$ cat src/rtl/dpram_port_master.sv
// dpram_port_master: burst initiator for a single dpram port.
// Accepts a burst command (start address, beats-1, direction) and issues the
// beats over the RAM valid/ready handshake. Write beats are pulled from the
// wr_* stream. Read results are returned on rd_* one cycle after each beat.
module dpram_port_master #(
  parameter int ADDR_W = 8,
  parameter int DATA_W = 8,
  parameter int LEN_W  = 8
) (
  input  logic              clk,
  input  logic              rst_n,
  input  logic              cmd_valid,
  output logic              cmd_ready,
  input  logic              cmd_we,
  input  logic [ADDR_W-1:0] cmd_addr,
  input  logic [LEN_W-1:0]  cmd_len,
  input  logic [DATA_W-1:0] wr_data,
  input  logic              wr_valid,
  output logic              wr_ready,
  output logic [DATA_W-1:0] rd_data,
  output logic              rd_valid,
  output logic              busy,
  output logic              done,
  output logic [ADDR_W-1:0] ram_addr,
  output logic [DATA_W-1:0] ram_data,
  output logic              ram_we,
  output logic              ram_valid,
  input  logic              ram_ready,
  input  logic [DATA_W-1:0] ram_q
);

  typedef enum logic [2:0] {
    IDLE,
    WRITE,
    READ,
    DRAIN,
    DONE
  } state_t;

  localparam logic [LEN_W:0]  CNT_ONE  = {{LEN_W{1'b0}}, 1'b1};
  localparam logic [ADDR_W-1:0] ADDR_ONE = {{(ADDR_W-1){1'b0}}, 1'b1};

  state_t            state;
  state_t            state_next;
  logic [ADDR_W-1:0] addr_q;
  logic [LEN_W-1:0]  len_q;
  logic [LEN_W:0]    loaded_q;
  logic [LEN_W:0]    total_beats;
  logic              beat;
  logic              cmd_fire;
  logic              wr_fire;
  logic              all_loaded;
  logic              last_beat;

  // Handshake and burst-progress terms shared by the FSM and datapath.
  // Only one beat is ever in flight, so once every beat has been loaded the
  // next accepted beat is necessarily the last one.
  always_comb begin
    total_beats = {1'b0, len_q} + CNT_ONE;
    beat        = ram_valid && ram_ready;
    cmd_fire    = cmd_valid && cmd_ready;
    wr_fire     = wr_valid && wr_ready;
    all_loaded  = (loaded_q == total_beats);
    last_beat   = beat && all_loaded;
  end

  // State register.
  always_ff @(posedge clk or negedge rst_n) begin
    if (!rst_n) begin
      state <= IDLE;
    end else begin
      state <= state_next;
    end
  end

  // Next-state logic: a burst ends when its final beat is accepted; reads
  // take one extra DRAIN cycle so the last rd_valid precedes done.
  always_comb begin
    state_next = state;
    case (state)
      IDLE:    if (cmd_fire) state_next = cmd_we ? WRITE : READ;
      WRITE:   if (last_beat) state_next = DONE;
      READ:    if (last_beat) state_next = DRAIN;
      DRAIN:   state_next = DONE;
      DONE:    state_next = IDLE;
      default: state_next = IDLE;
    endcase
  end

  // State-decoded outputs; cmd_ready is also held low while reset is asserted
  // and read data is only presented alongside rd_valid.
  always_comb begin
    cmd_ready = (state == IDLE) && rst_n;
    busy      = (state != IDLE);
    done      = (state == DONE);
    wr_ready  = (state == WRITE) && (!ram_valid || ram_ready) && !all_loaded;
    rd_data   = rd_valid ? ram_q : '0;
  end

  // Beat datapath: latches the command, loads the registered RAM request and
  // advances the wrapping address/beat count as beats are loaded.
  always_ff @(posedge clk or negedge rst_n) begin
    if (!rst_n) begin
      addr_q    <= '0;
      len_q     <= '0;
      loaded_q  <= '0;
      ram_addr  <= '0;
      ram_data  <= '0;
      ram_we    <= 1'b0;
      ram_valid <= 1'b0;
      rd_valid  <= 1'b0;
    end else begin
      rd_valid <= (state == READ) && beat;
      case (state)
        IDLE: begin
          if (cmd_fire) begin
            len_q    <= cmd_len;
            loaded_q <= '0;
            addr_q   <= cmd_addr;
            if (!cmd_we) begin
              ram_valid <= 1'b1;
              ram_we    <= 1'b0;
              ram_addr  <= cmd_addr;
              addr_q    <= cmd_addr + ADDR_ONE;
              loaded_q  <= CNT_ONE;
            end
          end
        end
        WRITE: begin
          if (wr_fire) begin
            ram_valid <= 1'b1;
            ram_we    <= 1'b1;
            ram_data  <= wr_data;
            ram_addr  <= addr_q;
            addr_q    <= addr_q + ADDR_ONE;
            loaded_q  <= loaded_q + CNT_ONE;
          end else if (beat) begin
            ram_valid <= 1'b0;
          end
        end
        READ: begin
          if (beat) begin
            if (all_loaded) begin
              ram_valid <= 1'b0;
            end else begin
              ram_addr <= addr_q;
              addr_q   <= addr_q + ADDR_ONE;
              loaded_q <= loaded_q + CNT_ONE;
            end
          end
        end
        default: ;
      endcase
    end
  end

endmodule

$ cat config.mk
export PLATFORM = ihp-sg13g2
export DESIGN_NAME = dpram_port_master
export DESIGN_NICKNAME = d
export VERILOG_FILES = /design/src/rtl/dpram_port_master.sv
export SDC_FILE = /design/constraint.sdc
export NUM_CORES = 1
export LEC_CHECK = 0
export BUFFER_PORTS_ARGS = -buffer_cell sg13g2_buf_4
export CAP_MARGIN = 20
export CORE_ASPECT_RATIO = 1.4
export CORE_UTILIZATION = 46
export CTS_CLUSTER_DIAMETER = 120
export CTS_CLUSTER_SIZE = 4
export DETAILED_ROUTE_END_ITERATION = 8
export PLACE_DENSITY = 0.77
export SLEW_MARGIN = 20
export SYNTH_ARGS = -nofsm -noshare
export SYNTH_HDL_FRONTEND = slang
export SYNTH_SLANG_ARGS = --single-unit
export TNS_END_PERCENT = 30
$ cat constraint.sdc
create_clock -name clk -period 1.5 [get_ports clk]
set_input_delay 0.3 -clock clk [delete_from_list [all_inputs] [get_ports clk]]
set_output_delay 0.3 -clock clk [all_outputs]
set_load 0.005 [all_outputs]
$ cat ihp-sg13g2_excerpts/config.mk
# Some lines of ihp-sg13g2/config.mk
# The design's config.mk overrides what is set with ?=.
export DONT_USE_CELLS += \
sg13g2_lgcp_1 \
sg13g2_sighold \
sg13g2_slgcp_1 \
sg13g2_dfrbp_2
export CORE_MARGIN ?= 17.5
export PLACE_DENSITY ?= 0.65
export MIN_ROUTING_LAYER    ?= Metal2
export MAX_ROUTING_LAYER    ?= Metal5
$ cat ihp-sg13g2_excerpts/tech.lef
# Some lines of ihp-sg13g2/lef/sg13g2_tech.lef
LAYER Metal1
  TYPE ROUTING ;
  DIRECTION HORIZONTAL ;
  PITCH 0.42 ;
  WIDTH 0.16 ;
END Metal1
LAYER Metal2
  TYPE ROUTING ;
  DIRECTION VERTICAL ;
  PITCH 0.48 ;
  WIDTH 0.20 ;
END Metal2
LAYER Metal3
  TYPE ROUTING ;
  DIRECTION HORIZONTAL ;
  PITCH 0.42 ;
  WIDTH 0.20 ;
END Metal3
LAYER Metal4
  TYPE ROUTING ;
  DIRECTION VERTICAL ;
  PITCH 0.48 ;
  WIDTH 0.20 ;
END Metal4
LAYER Metal5
  TYPE ROUTING ;
  DIRECTION HORIZONTAL ;
  PITCH 0.42 ;
  WIDTH 0.20 ;
END Metal5
# Some lines of ihp-sg13g2/lef/sg13g2_stdcell.lef
SITE CoreSite
  CLASS CORE ;
  SIZE 0.48 BY 3.78 ;
END CoreSite
$ cat ihp-sg13g2_excerpts/setRC.tcl
# Some lines of ihp-sg13g2/setRC.tcl
# kohm/um and pF/um, for estimates until the routed wires are extracted.
set_layer_rc -layer Metal2 -resistance 2.53519E-03 -capacitance 1.69121E-04
set_layer_rc -layer Metal3 -resistance 1.54329E-03 -capacitance 1.82832E-04
set_layer_rc -layer Metal4 -resistance 6.31424E-04 -capacitance 1.66454E-04
set_layer_rc -layer Metal5 -resistance 6.84051E-04 -capacitance 8.57431E-05
set_wire_rc -signal -resistance 2.07259E-03 -capacitance 1.73072E-04
set_wire_rc -clock -resistance 2.48603E-03 -capacitance 1.44812E-04
$ cat ihp-sg13g2_excerpts/cells.lib
/* An excerpt, not the whole library; the values are those that the flow read. It holds, for a
   selection of cell families, the type with the most instances after synthesis of run 1. Some cells
   of the worst setup path after synthesis of run 1 are included. Some of that path's arcs have
   their delay table, with only the index points near the path's slews and loads. Of an arc's
   conditions, only those that set its delay on the path are kept. The other tables are samples, cut
   to their first index points. Everything else is left out. */
/* ihp-sg13g2/lib/sg13g2_stdcell_typ_1p20V_25C.lib */
library (sg13g2_stdcell_typ_1p20V_25C) {
  delay_model : table_lookup;
  capacitive_load_unit (1,pf);
  leakage_power_unit : "1pW";
  time_unit : "1ns";
  voltage_unit : "1V";
  nom_temperature : 25;
  nom_voltage : 1.2;
  operating_conditions (sg13g2_stdcell_typ_1p20V_25C) {
    process : 1;
    temperature : 25;
    voltage : 1.2;
  }
  lu_table_template (TIMING_DELAY_7x7ds1) {
    variable_1 : input_net_transition;
    variable_2 : total_output_net_capacitance;
  }
  power_lut_template (passive_POWER_7x1ds1) {
    variable_1 : input_transition_time;
  }
  cell (sg13g2_a21oi_1) {
    area : 9.072;
    cell_leakage_power : 114.477;
    pin (Y) {
      direction : "output";
      function : "!((A1*A2)+B1)";
      max_capacitance : 0.3;
    }
    pin (A1) {
      direction : "input";
      capacitance : 0.00301392;
    }
    pin (A2) {
      direction : "input";
      capacitance : 0.00304949;
    }
    pin (B1) {
      direction : "input";
      capacitance : 0.00287829;
    }
  }
  cell (sg13g2_and4_1) {
    area : 14.5152;
    pin (X) {
      direction : "output";
      function : "(A*B*C*D)";
      max_capacitance : 0.3;
      timing () {
        related_pin : "D";
        timing_sense : positive_unate;
        timing_type : combinational;
        cell_fall (TIMING_DELAY_7x7ds1) {
          index_1 ("0.0186, 0.0966");
          index_2 ("0.001, 0.0234");
          values ( \
            "0.0755129, 0.13527", \
            "0.115428, 0.175677" \
          );
        }
      }
    }
    pin (A) {
      direction : "input";
      capacitance : 0.00236977;
    }
    pin (B) {
      direction : "input";
      capacitance : 0.00249579;
    }
    pin (C) {
      direction : "input";
      capacitance : 0.00249119;
    }
    pin (D) {
      direction : "input";
      capacitance : 0.00249915;
    }
  }
  cell (sg13g2_buf_8) {
    area : 23.5872;
    pin (X) {
      direction : "output";
      function : "A";
      max_capacitance : 2.4;
      timing () {
        related_pin : "A";
        timing_sense : positive_unate;
        timing_type : combinational;
        cell_rise (TIMING_DELAY_7x7ds1) {
          index_1 ("0.0186, 0.0966");
          index_2 ("0.001, 0.1872");
          values ( \
            "0.0558704, 0.128711", \
            "0.0936785, 0.167695" \
          );
        }
      }
    }
    pin (A) {
      direction : "input";
      capacitance : 0.00856578;
    }
  }
  cell (sg13g2_dfrbpq_1) {
    area : 48.9888;
    cell_leakage_power : 510.516;
    pin (Q) {
      direction : "output";
      function : "IQ";
      max_capacitance : 0.3;
      timing () {
        related_pin : "CLK";
        timing_sense : non_unate;
        timing_type : rising_edge;
        cell_rise (TIMING_DELAY_7x7ds1) {
          index_1 ("0.0186, 0.0966, 0.174");
          index_2 ("0.001, 0.0234, 0.039");
          values ( \
            "0.156312, 0.221556, 0.264872", \
            "0.193883, 0.259702, 0.303134", \
            "0.219552, 0.28525, 0.328671" \
          );
        }
      }
    }
    pin (CLK) {
      direction : "input";
      capacitance : 0.00276968;
      internal_power () {
        rise_power (passive_POWER_7x1ds1) {
          index_1 ("0.0186, 0.0966, 0.174");
          values ( \
            "0.0110468, 0.0106605, 0.0106869" \
          );
        }
      }
    }
    pin (D) {
      direction : "input";
      capacitance : 0.00141962;
    }
    pin (RESET_B) {
      direction : "input";
      capacitance : 0.00508666;
    }
    ff (IQ,IQN) {
      clear : "RESET_B'";
      clocked_on : "CLK";
      next_state : "D";
    }
  }
  cell (sg13g2_mux2_1) {
    area : 18.144;
    cell_leakage_power : 246.339;
    pin (X) {
      direction : "output";
      function : "(!S*A0)+(S*A1)";
      max_capacitance : 0.3;
      timing () {
        related_pin : "S";
        timing_sense : negative_unate;
        timing_type : combinational;
        when : "(A0 * !A1)";
        cell_fall (TIMING_DELAY_7x7ds1) {
          index_1 ("0.0186, 0.0966");
          index_2 ("0.001, 0.0234");
          values ( \
            "0.138607, 0.204684", \
            "0.171992, 0.237997" \
          );
        }
      }
    }
    pin (A0) {
      direction : "input";
      capacitance : 0.00278055;
    }
    pin (A1) {
      direction : "input";
      capacitance : 0.00288461;
    }
    pin (S) {
      direction : "input";
      capacitance : 0.00505031;
    }
  }
  cell (sg13g2_nand4_1) {
    area : 10.8864;
    pin (Y) {
      direction : "output";
      function : "!(A*B*C*D)";
      max_capacitance : 0.3;
      timing () {
        related_pin : "B";
        timing_sense : negative_unate;
        timing_type : combinational;
        cell_fall (TIMING_DELAY_7x7ds1) {
          index_1 ("0.0186, 0.0966, 0.174");
          index_2 ("0.001, 0.0234");
          values ( \
            "0.0712232, 0.249198", \
            "0.0971045, 0.281225", \
            "0.115536, 0.311595" \
          );
        }
      }
    }
    pin (A) {
      direction : "input";
      capacitance : 0.00287103;
    }
    pin (B) {
      direction : "input";
      capacitance : 0.00301034;
    }
    pin (C) {
      direction : "input";
      capacitance : 0.00302907;
    }
    pin (D) {
      direction : "input";
      capacitance : 0.00299934;
    }
  }
  cell (sg13g2_o21ai_1) {
    area : 9.072;
    cell_leakage_power : 126.64;
    pin (Y) {
      direction : "output";
      function : "!((A1+A2)*B1)";
      max_capacitance : 0.3;
    }
    pin (A1) {
      direction : "input";
      capacitance : 0.00337155;
    }
    pin (A2) {
      direction : "input";
      capacitance : 0.0033406;
    }
    pin (B1) {
      direction : "input";
      capacitance : 0.00320963;
    }
  }
}
# Word-level counts from Yosys, hierarchy flattened
# Index checks and enable logic that the tools add are counted.
word_totals:
  ff_bits: 47
  output_inout_bits: 31
  in_bits: 38
  ramBits: 0
  latchBits: 0
  rom_bits: 0
  n_memories: 0
classes:
  shift: 0
  n_reduce_logical: 22
  n_lt_le_gt_ge: 0
  eq_ne: 14
  mux: 35
  n_bitwise: 0
  n_div: 0
  n_mul: 0
  n_addsub: 4
op_table:
  columns: ["operator", "count"]
  rows:
  - ["8-bit two-way mux", 11]
  - ["8-bit one-hot mux with 3 select lines", 2]
  - ["9-bit two-way mux", 4]
  - ["9-bit one-hot mux with 3 select lines", 1]
  - ["8-bit by 1-bit adder with 8-bit output (second input constant)", 2]
  - ["2-bit != test (second input constant)", 8]
  - ["3-bit one-hot mux with 4 select lines", 1]
  - ["6-bit AND reduction", 2]
  - ["1-bit two-way mux", 10]
  - ["8-bit by 1-bit adder with 9-bit output (second input constant)", 1]
  - ["9-bit by 1-bit adder with 9-bit output (second input constant)", 1]
  - ["9-bit equality test", 1]
  - ["3-bit two-way mux", 3]
  - ["1-bit logical AND", 8]
  - ["3-bit by 2-bit equality test with 1-bit output (second input constant)", 2]
  - ["3-bit nonzero test", 2]
  - ["5-bit AND reduction", 1]
  - ["2-bit AND reduction", 2]
  - ["4-bit AND reduction", 1]
  - ["3-bit by 1-bit equality test with 1-bit output (second input constant)", 1]
  - ["3-bit equality test (second input constant)", 1]
  - ["3-bit zero test", 1]
  - ["3-bit != test (second input constant)", 1]
  - ["1-bit one-hot mux with 3 select lines", 1]
  - ["other kinds (6)", 7]

# Depth between registers and ports, before layout
# Gate-level depths: netlist of run 1.
logic_depth:
  ltp_word: 7
  ltp_mapped: 10
  ltp_nobuf: 7

# Least setup slack after synthesis of run 1
# OpenSTA, ideal clock, no wires.
synth_path:
  kind: "register to register"
  from: "reg len_q[0]"
  to: "reg ram_addr[4]"
  setup_time_ns: 0.122
  arrival_ns: 1.343
  n_path_buf: 2
  required_ns: 1.378
  path_stages_with_launch: 10
  period_less_slack_ns: 1.465
  setup_slack_ns: 0.035
  path_cell_list: "dfrbpq_1 > nand4_1 > nor3_2 > mux2_1 > and4_1 > nand3_1 > buf_4 > and3_1 > buf_8 > mux2_1"
synth_between:
  elab_chain_cells: 7
  elab_cells_between_ends: 8
  classes_between: "add/sub: 1; eq/ne: 3; reduce/logical: 4"
synth_lines:
  columns: ["element", "line", "source"]
  rows:
  - ["start, declared", "46", "logic [LEN_W-1:0] len_q;"]
  - ["start signal, assigned", "117", "len_q <= cmd_len;"]
  - ["8-bit by 1-bit adder with 9-bit output *", "59", "total_beats = {1'b0, len_q} + CNT_ONE;"]
  - ["9-bit equality test *", "63", "all_loaded = (loaded_q == total_beats);"]
  - ["1-bit zero test", "96", "wr_ready = (state == WRITE) && (!ram_valid || ram_ready) && !all_loaded;"]
  - ["1-bit logical AND", "96", null]
  - ["1-bit logical AND", "62", "wr_fire = wr_valid && wr_ready;"]
  - ["2-bit != test (no line)", null, null]
  - ["6-bit AND reduction (no line) *", null, null]
  - ["end signal, assigned", "123", "ram_addr <= cmd_addr;"]
  - ["end signal, assigned", "134", "ram_addr <= addr_q;"]
  - ["end signal, assigned", "146", "ram_addr <= addr_q;"]
  - ["end, declared", "24", "output logic [ADDR_W-1:0] ram_addr,"]
# Mark *: on every way between the ends. The rest lies on a longest branch, timed or not.
# A chain may end at the register's enable or synchronous reset.

# Worst setup path in the final report of run 1
layout_path:
  from: "reg len_q[3]"
  to: "out wr_ready"
layout_between:
  elab_chain_cells: 4
layout_lines:
  columns: ["element", "line", "source"]
  rows:
  - ["8-bit by 1-bit adder with 9-bit output", "59", null]
  - ["9-bit equality test", "63", null]
  - ["1-bit zero test", "96", null]
  - ["1-bit logical AND", "96", null]
  - ["end, declared", "19", "output logic wr_ready,"]
# Every way passes these cells.

# The excerpt's cells in the synthesized netlist of run 1
synth_cell_usage:
  columns: ["cell_type", "count", "area_um2"]
  rows:
  - ["dfrbpq_1", 47, 2302.5]
  - ["mux2_1", 34, 616.9]
  - ["o21ai_1", 28, 254.0]
  - ["a21oi_1", 25, 226.8]
  - ["nand4_1", 8, 87.1]
  - ["and4_1", 3, 43.5]
  - ["buf_8", 2, 47.2]
  - ["other types (23)", 169, 1521.9]
  - ["total", 316, 5099.9]

# Slew, load and delay along the worst setup path after synthesis of run 1
# OpenSTA, ideal clock, no wires.
synth_path_start:
  kind: "register to register"
  launch_clock_arrival_ns: 0.0000
synth_arcs:
  columns: ["cell_type", "pins", "edges", "input_transition_ns", "fanout", "output_load_pF", "arc_delay_ns", "t_out_ns"]
  rows:
  - ["dfrbpq_1", "CLK to Q", "rise to rise", 0.0000, 5, 0.0144, 0.1864, 0.1864]
  - ["nand4_1", "B to Y", "rise to fall", 0.0687, 5, 0.0167, 0.2152, 0.4016]
  - ["nor3_2", "B to Y", "fall to rise", 0.2166, 1, 0.0051, 0.1293, 0.5309]
  - ["mux2_1", "S to X", "rise to fall", 0.0910, 2, 0.0053, 0.1824, 0.7132]
  - ["and4_1", "D to X", "fall to fall", 0.0422, 3, 0.0087, 0.1083, 0.8215]
  - ["nand3_1", "A to Y", "fall to rise", 0.0411, 1, 0.0039, 0.0413, 0.8628]
  - ["buf_4", "A to X", "rise to rise", 0.0463, 9, 0.0259, 0.1061, 0.9689]
  - ["and3_1", "C to X", "rise to rise", 0.0437, 1, 0.0087, 0.1383, 1.1072]
  - ["buf_8", "A to X", "rise to rise", 0.0547, 8, 0.0408, 0.0891, 1.1963]
  - ["mux2_1", "S to X", "rise to fall", 0.0351, 1, 0.0014, 0.1469, 1.3432]
synth_path_end:
  arrival_ns: 1.3432
  required_ns: 1.3782
  setup_slack_ns: 0.0350

==> results of run 1 <==
kinds of logic (layout without fill, tap and decap cells):
logic type	after synthesis	count (layout)
simple gates	125	125
compound gates	66	66
flops	47	47
mux	34	34
buf+inv	33	152
xor+xnor	11	11
how the worst max path moves through the flow:
| stage | start | endpoint | cells past startpoint |
|---|---|---|---|
| 3_5_place_dp | len_q[3] | ram_addr[2] | 8 |
| 4_1_cts | len_q[2] | wr_ready | 8 |
| 6_report | len_q[3] | wr_ready | 9 |
| 3_3_place_gp | len_q[3] | ram_addr[4] | 8 |
| 2_1_floorplan | len_q[0] | ram_addr[4] | 9 |
| 5_1_grt | len_q[3] | wr_ready | 9 |
cell type report:
| cell class | count | area [sq um] |
|---|---|---|
| multi-input cells | 236 | 2600 |
| clock buffers | 9 | 131 |
| fillers | 561 | 4000 |
| repair buffers | 122 | 1530 |
| inverters | 20 | 109 |
| clock inverters | 1 | 5.44 |
| flip-flops and latches | 47 | 2310 |
per-layer routing:
| metal | track usage, % | vias to the layer above | share of wire [%] |
|---|---|---|---|
| Metal1 | - | 1383 | - |
| Metal2 | 21.4 | 1161 | 57 |
| Metal3 | 10.5 | 108 | 38 |
| Metal4 | 0.118 | 2 | 5.3 |
| Metal5 | 0 | - | 0.047 |
power breakdown:
group          switching (mW)  internal, mW
Clock                   0.265         0.222
Sequential              0.284          2.51
Combinational            1.27          1.58
synthesized netlist by cell type (all sizes together):
master | count | area (sq um)
dfrbpq | 47 | 2300
mux2 | 34 | 617
o21ai | 28 | 254
a21oi | 25 | 227
nand2 | 23 | 167
inv | 20 | 109
nor2 | 20 | 145
and2 | 18 | 163
buf | 13 | 147
nand3 | 13 | 118
nor3 | 12 | 116
a22oi | 9 | 97.6
nand2b | 8 | 72.6
nand4 | 8 | 87.1
nor2b | 7 | 63.5
xnor2 | 6 | 87.1
and3 | 5 | 63.5
xor2 | 5 | 72.6
a21o | 3 | 38.1
and4 | 3 | 43.5
nand3b | 3 | 38.1
or2 | 2 | 18.1
a221oi | 1 | 14.5
nor4 | 1 | 10.9
or3 | 1 | 12.7
or4 | 1 | 14.5
through the flow:
step	area (sq um)	utilization (%)
3_5_place_dp	6340	59.3
6_report	6690	62.6
3_3_place_gp	6340	59.3
2_1_floorplan	5100	-
5_1_grt	6690	62.6
4_1_cts	6560	61.4
repair_timing:
| item | 4_1_cts | 5_1_grt |
|---|---|---|
| pin swaps | 7 | 11 |
| hold endpoints to repair | 0 | 0 |
| setup endpoints to repair | 31 | 37 |
| setup buffers | 7 | 3 |
| cloned | 0 | 0 |
| resized for setup | 12 | 16 |
state kept, by name (all words and copies together) (netlist names):
name       flops
ram_valid      1
state          3
ram_addr       8
ram_data       8
loaded_q       9
rd_valid       1
addr_q         8
ram_we         1
len_q          8
critical path, delay by kind of cell (launching register included):
family	cells	cell delay (ns)
compound gates	1	0.08
buf+inv	3	0.27
flops	1	0.20
simple gates	5	0.59
==> metrics, run 1 <==
#FFs+latches synth 47; remaining antenna violation count 0; Final nets ~470; Seq/Total Area, Yosys 45.1%; routed wl Metal3 4030 um; Reg-to-Reg Start len_q[3]; port bufs 68; diodes inserted 0; Initial Utilization 47.7%; CTS tree built; GP Congestion roughly 0.49; worst rel slew slack 87.4%; global-route wire length before repair roughly 17,000 um; number of distinct library cells after synthesis 30; total die area 19,800 sq um; largest family of logic cells by synthesized area simple AND/OR/NAND/NOR gates; clock slew at reported path FFs 0.05 ns; YS warnings 1; clock root buffer buf_4; core area about 11,000 sq um; detailed-route wire length per cell 24.6 um; Crit Path Category flip-flop to output port; global route overflow 0; first-pass iteration count of the detailed router 4; Max Freq 595 MHz; outcome finished with violations; commonest non-fill, non-tap cell in the layout buf_4; CP endpoint kind output port; max cap viols 0; Netlist Area Pre-Place 5100 sq um; critical path's largest stage delay ~0.20 ns; Leakage Power 298 nW; CP cell instances nand4_1, buf_2, buf_1, o21ai_1, nand4_1, nor2b_2, nand2_2, and4_1, buf_4; post-route setup TNS -2.68 ns; worst reg-to-reg setup slack -0.12 ns; hold depth 2; total power 6.14 mW; PwrDens 918 nW/um^2; DR WL Metal4 between 500 and 600 um; row count 32; Clock Path Buffers 2; Setup Viol. Count Final 35; commonest non-fill, non-tap cells in the layout 78 x buf_4, 44 x dfrbpq_1, 38 x buf_1, 34 x mux2_1, 28 x o21ai_1; Setup Slack @ Placement -0.0622 ns; I/O pin total 69; routed vias between 2,000 and 3,000; proportion of synthesized area in mux cells 12.1%; simple-gate share of the synthesized area 22.2%; final worst-path cycle share 112%; share of layout cells above drive strength 1 about a quarter; R2R depth 11; worst vdd ir a little over 0.008 V; Synth Net Count 354; vias in the first global route roughly 2,600; Hold Path Class primary input to flip-flop; initial antenna violation count 0; GRT Total Usage 7.65%; placed cells just over 400; Hold Vio Cnt, Final 0; fin crit period roughly 1.7 ns; die width 124 um; data arrival time of the worst path 1.38 ns; largest net degree at the start of global routing 9; worst hold endpoint len_q[2]; synth-to-layout area growth 31.1%; R2R Path End loaded_q[0]; cts bufs inserted 9; DRT iter0 DRCs between 150 and 200; H-tree depth 3; Final Non-Filler Cells 435; worst path required time 1.20 ns; WHS 0.255 ns; Clock Sinks 47; CP max stage cell dfrbpq_2; setup ws final -0.181 ns; failing checks negative setup slack; Crit Path Max Fanout 5; Tapcells 0; Metal2 Routed Length 6110 um; RSZ-0062 raised after global routing yes; dpl hpwl approximately 8600 um; post-synthesis xor/xnor area fraction 3.13%; drt via density 6.10; hold-fix buffers at CTS 0; pins over their fanout limit 0; cell mode on critical path nand4_1; Syn Inst Count 316; slew of the pin with the lowest slew margin 0.315 ns; Worst Hold Launch cmd_len[2]; syn avg cell area 16.1 sq um; # DRC 0; Clock Latency Late Sink approximately 0.23 ns; Worst Clk Skew 0.00405 ns; Die Y 160 um; Startpoint Class flip-flop; Final Max Slew Viols 0; DRT Wirelength 10,700 um; complex-gate fraction of the synthesized area 12.4%
(Power assumes the default switching activity.)
==> run 2: changes to the inputs <==
--- a/config.mk
+++ b/config.mk
@@ -9,10 +9,11 @@
 export CAP_MARGIN = 20
 export CORE_ASPECT_RATIO = 1.4
 export CORE_UTILIZATION = 46
-export CTS_CLUSTER_DIAMETER = 120
+export CTS_CLUSTER_DIAMETER = 60
 export CTS_CLUSTER_SIZE = 4
 export DETAILED_ROUTE_END_ITERATION = 8
 export PLACE_DENSITY = 0.77
+export SETUP_SLACK_MARGIN = 0.1
 export SLEW_MARGIN = 20
 export SYNTH_ARGS = -nofsm -noshare
 export SYNTH_HDL_FRONTEND = slang
==> run 2 against run 1 <==
Against the previous run:
- the run still ends with negative setup slack unresolved
- global-route usage decreased by 0.14 points
- clock power increased by 12%
- sequential cell count unchanged
- critical endpoint is now addr_q[2]
- largest power group is now registers
==> metrics, run 2 (synthesized netlist as in run 1, its figures left out) <==
CP cell instances xnor2_1, mux2_1, o21ai_1, nor2b_1, buf_1, buf_1, buf_1, buf_1, nand3_1, and2_2, buf_2, a221oi_1; worst vdd ir 0.0117 V (+43%); global route overflow 0 (unchanged); port bufs 68 (unchanged); cell mode on critical path buf_1; total die area 19,800 sq um (unchanged); core area 10,700 sq um (unchanged); Hold Path Class primary input to flip-flop; routed vias 2,658 (+0.15%); Worst Path Buf+Inv 5 (+2); Crit Path Category flip-flop to flip-flop; final worst-path cycle share 115% (+3.4 points); Reg-to-Reg Start len_q[3]; I/O pin total 69 (unchanged); row count 32 (unchanged); drt via density 6.04 (-0.99%); worst reg-to-reg setup slack -0.23 ns (-0.11 ns); vias in the first global route 2,629 (-0.30%); data arrival time of the worst path 1.82 ns (+0.44 ns); Crit Path Max Fanout 4 (-1); worst hold endpoint ram_data[3]; largest net degree at the start of global routing 9 (unchanged); CP endpoint kind flip-flop; pins over their fanout limit 0 (unchanged); critical path depth 12 (+3); hold-fix buffers at CTS 0 (unchanged); hold depth 2 (unchanged); remaining antenna violation count 0 (unchanged); family with the most delay on the worst path simple AND/OR/NAND/NOR gates; clock root buffer buf_4; Die Y 160 um (unchanged); Startpoint Class flip-flop; final core occ 62.2% (-0.34 points); max cap viols 0 (unchanged); Final Max Slew Viols 0 (unchanged); CP max stage cell dfrbpq_2; clock slew at reported path FFs 0.05 ns (about the same); Sequential Area 2310 sq um (about the same); Worst Clk Skew 0.00434 ns (+0.000287 ns); GP Congestion 0.487 (+0.39%); worst path required time 1.59 ns (+0.39 ns); synth-to-layout area growth 30.4%; total power 6.02 mW (-1.9%); critical path's largest stage delay 0.20 ns (about the same); Max Freq 578 MHz (-2.9%); outcome finished with violations; detailed-route wire length per cell 24.4 um (-1.0%); R2R Path End addr_q[2]; commonest non-fill, non-tap cell in the layout buf_4; cts bufs inserted 9 (unchanged); Initial Utilization 47.7% (unchanged); area used by multi-input combinational logic 2570 sq um (-1.2%); H-tree depth 3 (unchanged); Tapcells 0 (unchanged); share of layout cells above drive strength 1 23.2% (-2.3 points); Reg with most FFs loaded_q; fin crit period 1.73 ns (+0.0509 ns); worst rel slew slack 89.6% (+2.2 points); Setup Slack @ Placement -0.00811 ns (+0.0541 ns); Clock Latency Late Sink 0.23 ns (about the same); Leakage Power 295 nW (-1.0%); die width 124 um (unchanged); first-pass iteration count of the detailed router 4 (unchanged); global-route wire length before repair 16,800 um (-1.1%); # DRC 0 (unchanged); fill count 582 (+3.7%); Worst Hold Launch wr_data[3]; R2R depth 12 (+1); setup ws final -0.232 ns (-0.0509 ns); GRT Total Usage 7.51% (-0.14 points); DRT iter0 DRCs 223 (+14%); commonest non-fill, non-tap cells in the layout 79 x buf_4, 46 x buf_1, 43 x dfrbpq_1, 34 x mux2_1, 28 x o21ai_1; diodes inserted 0 (unchanged); Clock Sinks 47 (unchanged); Clock Path Buffers 2 (unchanged); max reg flops 9 (unchanged); DRT Wirelength 10,700 um (+0.13%); Final nets 473 (-0.21%); Setup Viol. Count Final 26 (-26%); PwrDens 905 nW/um^2 (-1.4%); WHS 0.257 ns (+0.00108 ns); initial antenna violation count 0 (unchanged); failing checks negative setup slack; dpl hpwl 8560 um (-0.71%); Hold Vio Cnt, Final 0 (unchanged); CTS tree built; slew of the pin with the lowest slew margin 0.260 ns (-0.0552 ns); RSZ-0062 raised after global routing yes
run 2: repair_timing:
item                                    in CTS  in global routing
pin swaps                                   14                  9
endpoints found under the setup margin      31                 38
setup buffers                               12                  2
resized for setup                           10                  6
run 2: how the worst max path moves through the flow:
stage                   from          end  slack, ns
floorplan           len_q[3]  ram_addr[4]       0.06
global placement    len_q[3]  loaded_q[8]       0.06
detailed placement  len_q[3]  loaded_q[8]     -0.008
CTS                 len_q[1]  ram_addr[7]      -0.17
global route        len_q[0]    addr_q[2]      -0.39
finish              len_q[3]    addr_q[2]      -0.23
run 2: where the power goes:
part	internal [mW]	total, mW	switching [mW]
combinational	1.43	2.66	1.23
clock	0.268	0.548	0.280
sequential	2.51	2.81	0.294
total	4.21	6.02	1.81
run 2: final cells by class:
cell class                 instances  share of cell area [%]
clock inverter                     1                  0.0819
sequential                        47                    34.7
multi-input combinational        236                    38.7
timing repair buffer             121                    22.2
inverter                          20                    1.64
clock buffer                      15                    2.62
run 2: routing by layer:
metal,GRT usage [%],vias to the layer above,share of wire [%],routed length (um)
Metal2,21.9,1173,60,6450
Metal3,9.72,96,35,3720
Metal1,-,1384,-,-
Metal4,0,5,4.6,490
Metal5,0,-,0.67,72
run 2: per-stage QoR:
step	cells	setup TNS, ns	area [sq um]
5_1_grt	440	-10.40	6650
4_1_cts	438	-3.40	6590
3_3_place_gp	410	0	6280
6_report	440	-5.01	6650
2_1_floorplan	316	0	5110
3_5_place_dp	410	-0.00811	6280
run 2: worst reg2reg max path, stage delays in order (launching register included):
cell and delay (ns):
dfrbpq_2 0.20, xnor2_1 0.11, mux2_1 0.18, o21ai_1 0.12, nor2b_1 0.15, buf_1 0.09, buf_1 0.07, buf_1 0.07
buf_1 0.06, nand3_1 0.16, and2_2 0.15, buf_2 0.09, a221oi_1 0.13
==> run 3: changes to the inputs <==
--- a/config.mk
+++ b/config.mk
@@ -12,7 +12,8 @@
 export CTS_CLUSTER_DIAMETER = 60
 export CTS_CLUSTER_SIZE = 4
 export DETAILED_ROUTE_END_ITERATION = 8
-export PLACE_DENSITY = 0.77
+export GPL_ROUTABILITY_DRIVEN = 0
+export PLACE_DENSITY = 0.74
 export SETUP_SLACK_MARGIN = 0.1
 export SLEW_MARGIN = 20
 export SYNTH_ARGS = -nofsm -noshare
==> constraint.sdc (replaced) <==
create_clock -name clk -period 1.7 [get_ports clk]
set_input_delay 0.34 -clock clk [delete_from_list [all_inputs] [get_ports clk]]
set_output_delay 0.34 -clock clk [all_outputs]
set_load 0.005 [all_outputs]
==> run 3 against run 2 <==
Against the previous run:
- the run now ends clean
- sequential power down 11%
- global-route usage about the same
- first-iteration DRC count decreased by 2.2%
- clock skew increased by 0.0034 ns
- count of clock-buffer cells in the layout shrank 6
- largest cell class unchanged
- hold slack improved by 0.038 ns
- register-to-register slack better by 0.28 ns
- core utilization decreased by 1.2 points
- non-clock buffer count fell by 6
- critical path depth down 4
- largest power group unchanged
- routed wire length down 0.40%
==> metrics, run 3 (synthesized netlist as in run 1, its figures left out) <==
CP Capture Point wr_ready; Worst Hold Launch cmd_len[0]; outcome finished clean; Die Y 160 um (unchanged); final worst-path cycle share 97.9%; worst path required time 1.36 ns (-0.23 ns); GRT Total Usage 7.52% (about the same); Worst Path Buf+Inv 2 (-3); slew of the pin with the lowest slew margin 0.296 ns (+0.0363 ns); PwrDens 802 nW/um^2 (-11%); largest net degree at the start of global routing 9 (unchanged); Hold Path Class primary input to flip-flop; WHS 0.295 ns (+0.0383 ns); Initial Utilization 47.7% (unchanged); R2R depth 14 (+2); vias in the first global route 2,518 (-4.2%); hold-fix buffers at CTS 0 (unchanged); max reg flops 9 (unchanged); R2R Path End loaded_q[0]; family with the most delay on the worst path simple AND/OR/NAND/NOR gates; Reg with most FFs loaded_q; Clock Sinks 47 (unchanged); I/O pin total 69 (unchanged); Clock power frac 8.3% (-0.8 points); clock slew at reported path FFs 0.05 ns (about the same); Setup Viol. Count Final 0 (-100%); DRT iter0 DRCs 218 (-2.2%); routed wl Metal3 3770 um (+1.4%); first-pass iteration count of the detailed router 4 (unchanged); net switching power 1.57 mW (-13%); Final nets 467 (-1.3%); detailed-route wire length per cell 25.0 um (+2.4%); total power 5.24 mW (-13%); Max Freq around 600 MHz; hold depth 2 (unchanged); CP max stage cell dfrbpq_2; share of layout cells above drive strength 1 23.1% (-0.051 points); clock root buffer buf_4; Clock Path Buffers 2 (unchanged); synth-to-layout area growth 27.9%; initial antenna violation count 0 (unchanged); sw frac 30.0% (-0.051 points); DR WL Metal4 640 um (+31%); Tapcells 0 (unchanged); port bufs 68 (unchanged); combinational share of power 44.0% (-0.3 points); worst vdd ir 0.0100 V (-15%); Metal2 Routed Length 6270 um (-2.7%); Setup crit start len_q[3]; global-route wire length before repair 16,700 um (-1.1%); Final Max Slew Viols 0 (unchanged); dpl hpwl 8530 um (-0.33%); max cap viols 0 (unchanged); pins over their fanout limit 0 (unchanged); Startpoint Class flip-flop; Int Power 3.67 mW (-13%); drt via density 6.07 (+0.48%); data arrival time of the worst path 1.32 ns (-0.50 ns); total die area 19,800 sq um (unchanged); row count 32 (unchanged); CTS tree built; core area 10,700 sq um (unchanged); worst rel slew slack 88.2% (-1.4 points); routed vias 2,598 (-2.3%); CP endpoint kind output port; DRT Wirelength 10,700 um (-0.40%); commonest non-fill, non-tap cells in the layout 79 x buf_4, 42 x dfrbpq_1, 38 x buf_1, 34 x mux2_1, 28 x o21ai_1; sequential share of power 47.7% (+1.1 points); global route overflow 0 (unchanged); diodes inserted 0 (unchanged); die width 124 um (unchanged); H-tree depth 3 (unchanged); Leakage Power 302 nW (+2.2%); CP cell instances nand4_1, buf_4, nor3_2, mux2_1, and4_1, nand2_2, and4_1, buf_4; Worst Clk Skew 0.00779 ns (+0.00345 ns); Hold Vio Cnt, Final 0 (unchanged); Reg-to-Reg Start len_q[3]; cts bufs inserted 9 (unchanged); commonest non-fill, non-tap cell in the layout buf_4; fill count 569 (-2.2%); remaining antenna violation count 0 (unchanged); fin crit period approximately 1.7 ns; Clock Latency Late Sink 0.23 ns (about the same); Crit Path Category flip-flop to output port; critical path depth 8 (-4); worst reg-to-reg setup slack 0.05 ns (+0.28 ns); critical path's largest stage delay 0.20 ns (about the same); RSZ-0062 raised after global routing yes; # DRC 0 (unchanged); Crit Path Max Fanout 5 (+1)
-- run 3: cell count changes in the layout (fill, tap and decap cells not counted), sizes merged --
cell / delta
buf: -12
-- run 3: power by group through the flow --
stage	clock [mW]	combinational, mW	sequential (mW)
5_1_grt	0.489	2.52	2.55
4_1_cts	0.446	2.20	2.51
3_3_place_gp	0	2.08	2.50
3_5_place_dp	0	2.13	2.52
6_report	0.437	2.30	2.50
2_1_floorplan	0	1.47	2.43
-- run 3: metrics by stage --
stage | util, % | cells | cell area (sq um) | TNS [ns] | setup slack [ns]
final | 61.1 | 428 | 6520 | 0 | 0.0353
after global routing | 61.1 | 428 | 6520 | -0.0748 | -0.0522
after CTS | 59.7 | 416 | 6380 | 0 | 0.0463
after detailed placement | 57.6 | 397 | 6150 | 0 | 0.00771
after global placement | 57.6 | 397 | 6150 | 0 | 0.106
after floorplan | - | 316 | 5100 | 0 | 0.235
-- run 3: per-layer routing --
| metal | vias to the layer above | share of wire (%) | global-route usage [%] |
|---|---|---|---|
| Metal1 | 1363 | - | - |
| Metal2 | 1150 | 59 | 22.1 |
| Metal3 | 85 | 35 | 9.38 |
| Metal4 | 0 | 6.0 | 0.282 |
| Metal5 | - | 0 | 0 |
-- run 3: worst min-delay path by stage --
stage,endpoint,slack [ns]
final,len_q[0],0.29
after global routing,len_q[0],0.26
after CTS,len_q[0],0.29
after detailed placement,addr_q[6],0.29
after global placement,addr_q[6],0.29
after floorplan,addr_q[3],0.27
-- run 3: layout make-up --
class | count | area (sq um) | share of cell area, %
clock inverter | 1 | 5.44 | 0.0834
clock buffer | 9 | 131 | 2.00
timing repair buffer | 115 | 1400 | 21.4
sequential | 47 | 2310 | 35.4
multi-input combinational | 236 | 2570 | 39.4
inverter | 20 | 109 | 1.67
-- run 3: what timing repair did --
item	CTS	global route
setup buffers	9	12
setup endpoints to repair	21	31
resized for setup	9	12
pin swaps	5	10
cloned	0	0
-- run 3: worst reg2reg max path: cells and delay by family, from the launching register on --
| kind | cells | stage delay, ns |
|---|---|---|
| flops | 1 | 0.20 |
| buf+inv | 7 | 0.64 |
| compound gates | 3 | 0.26 |
| simple gates | 4 | 0.45 |
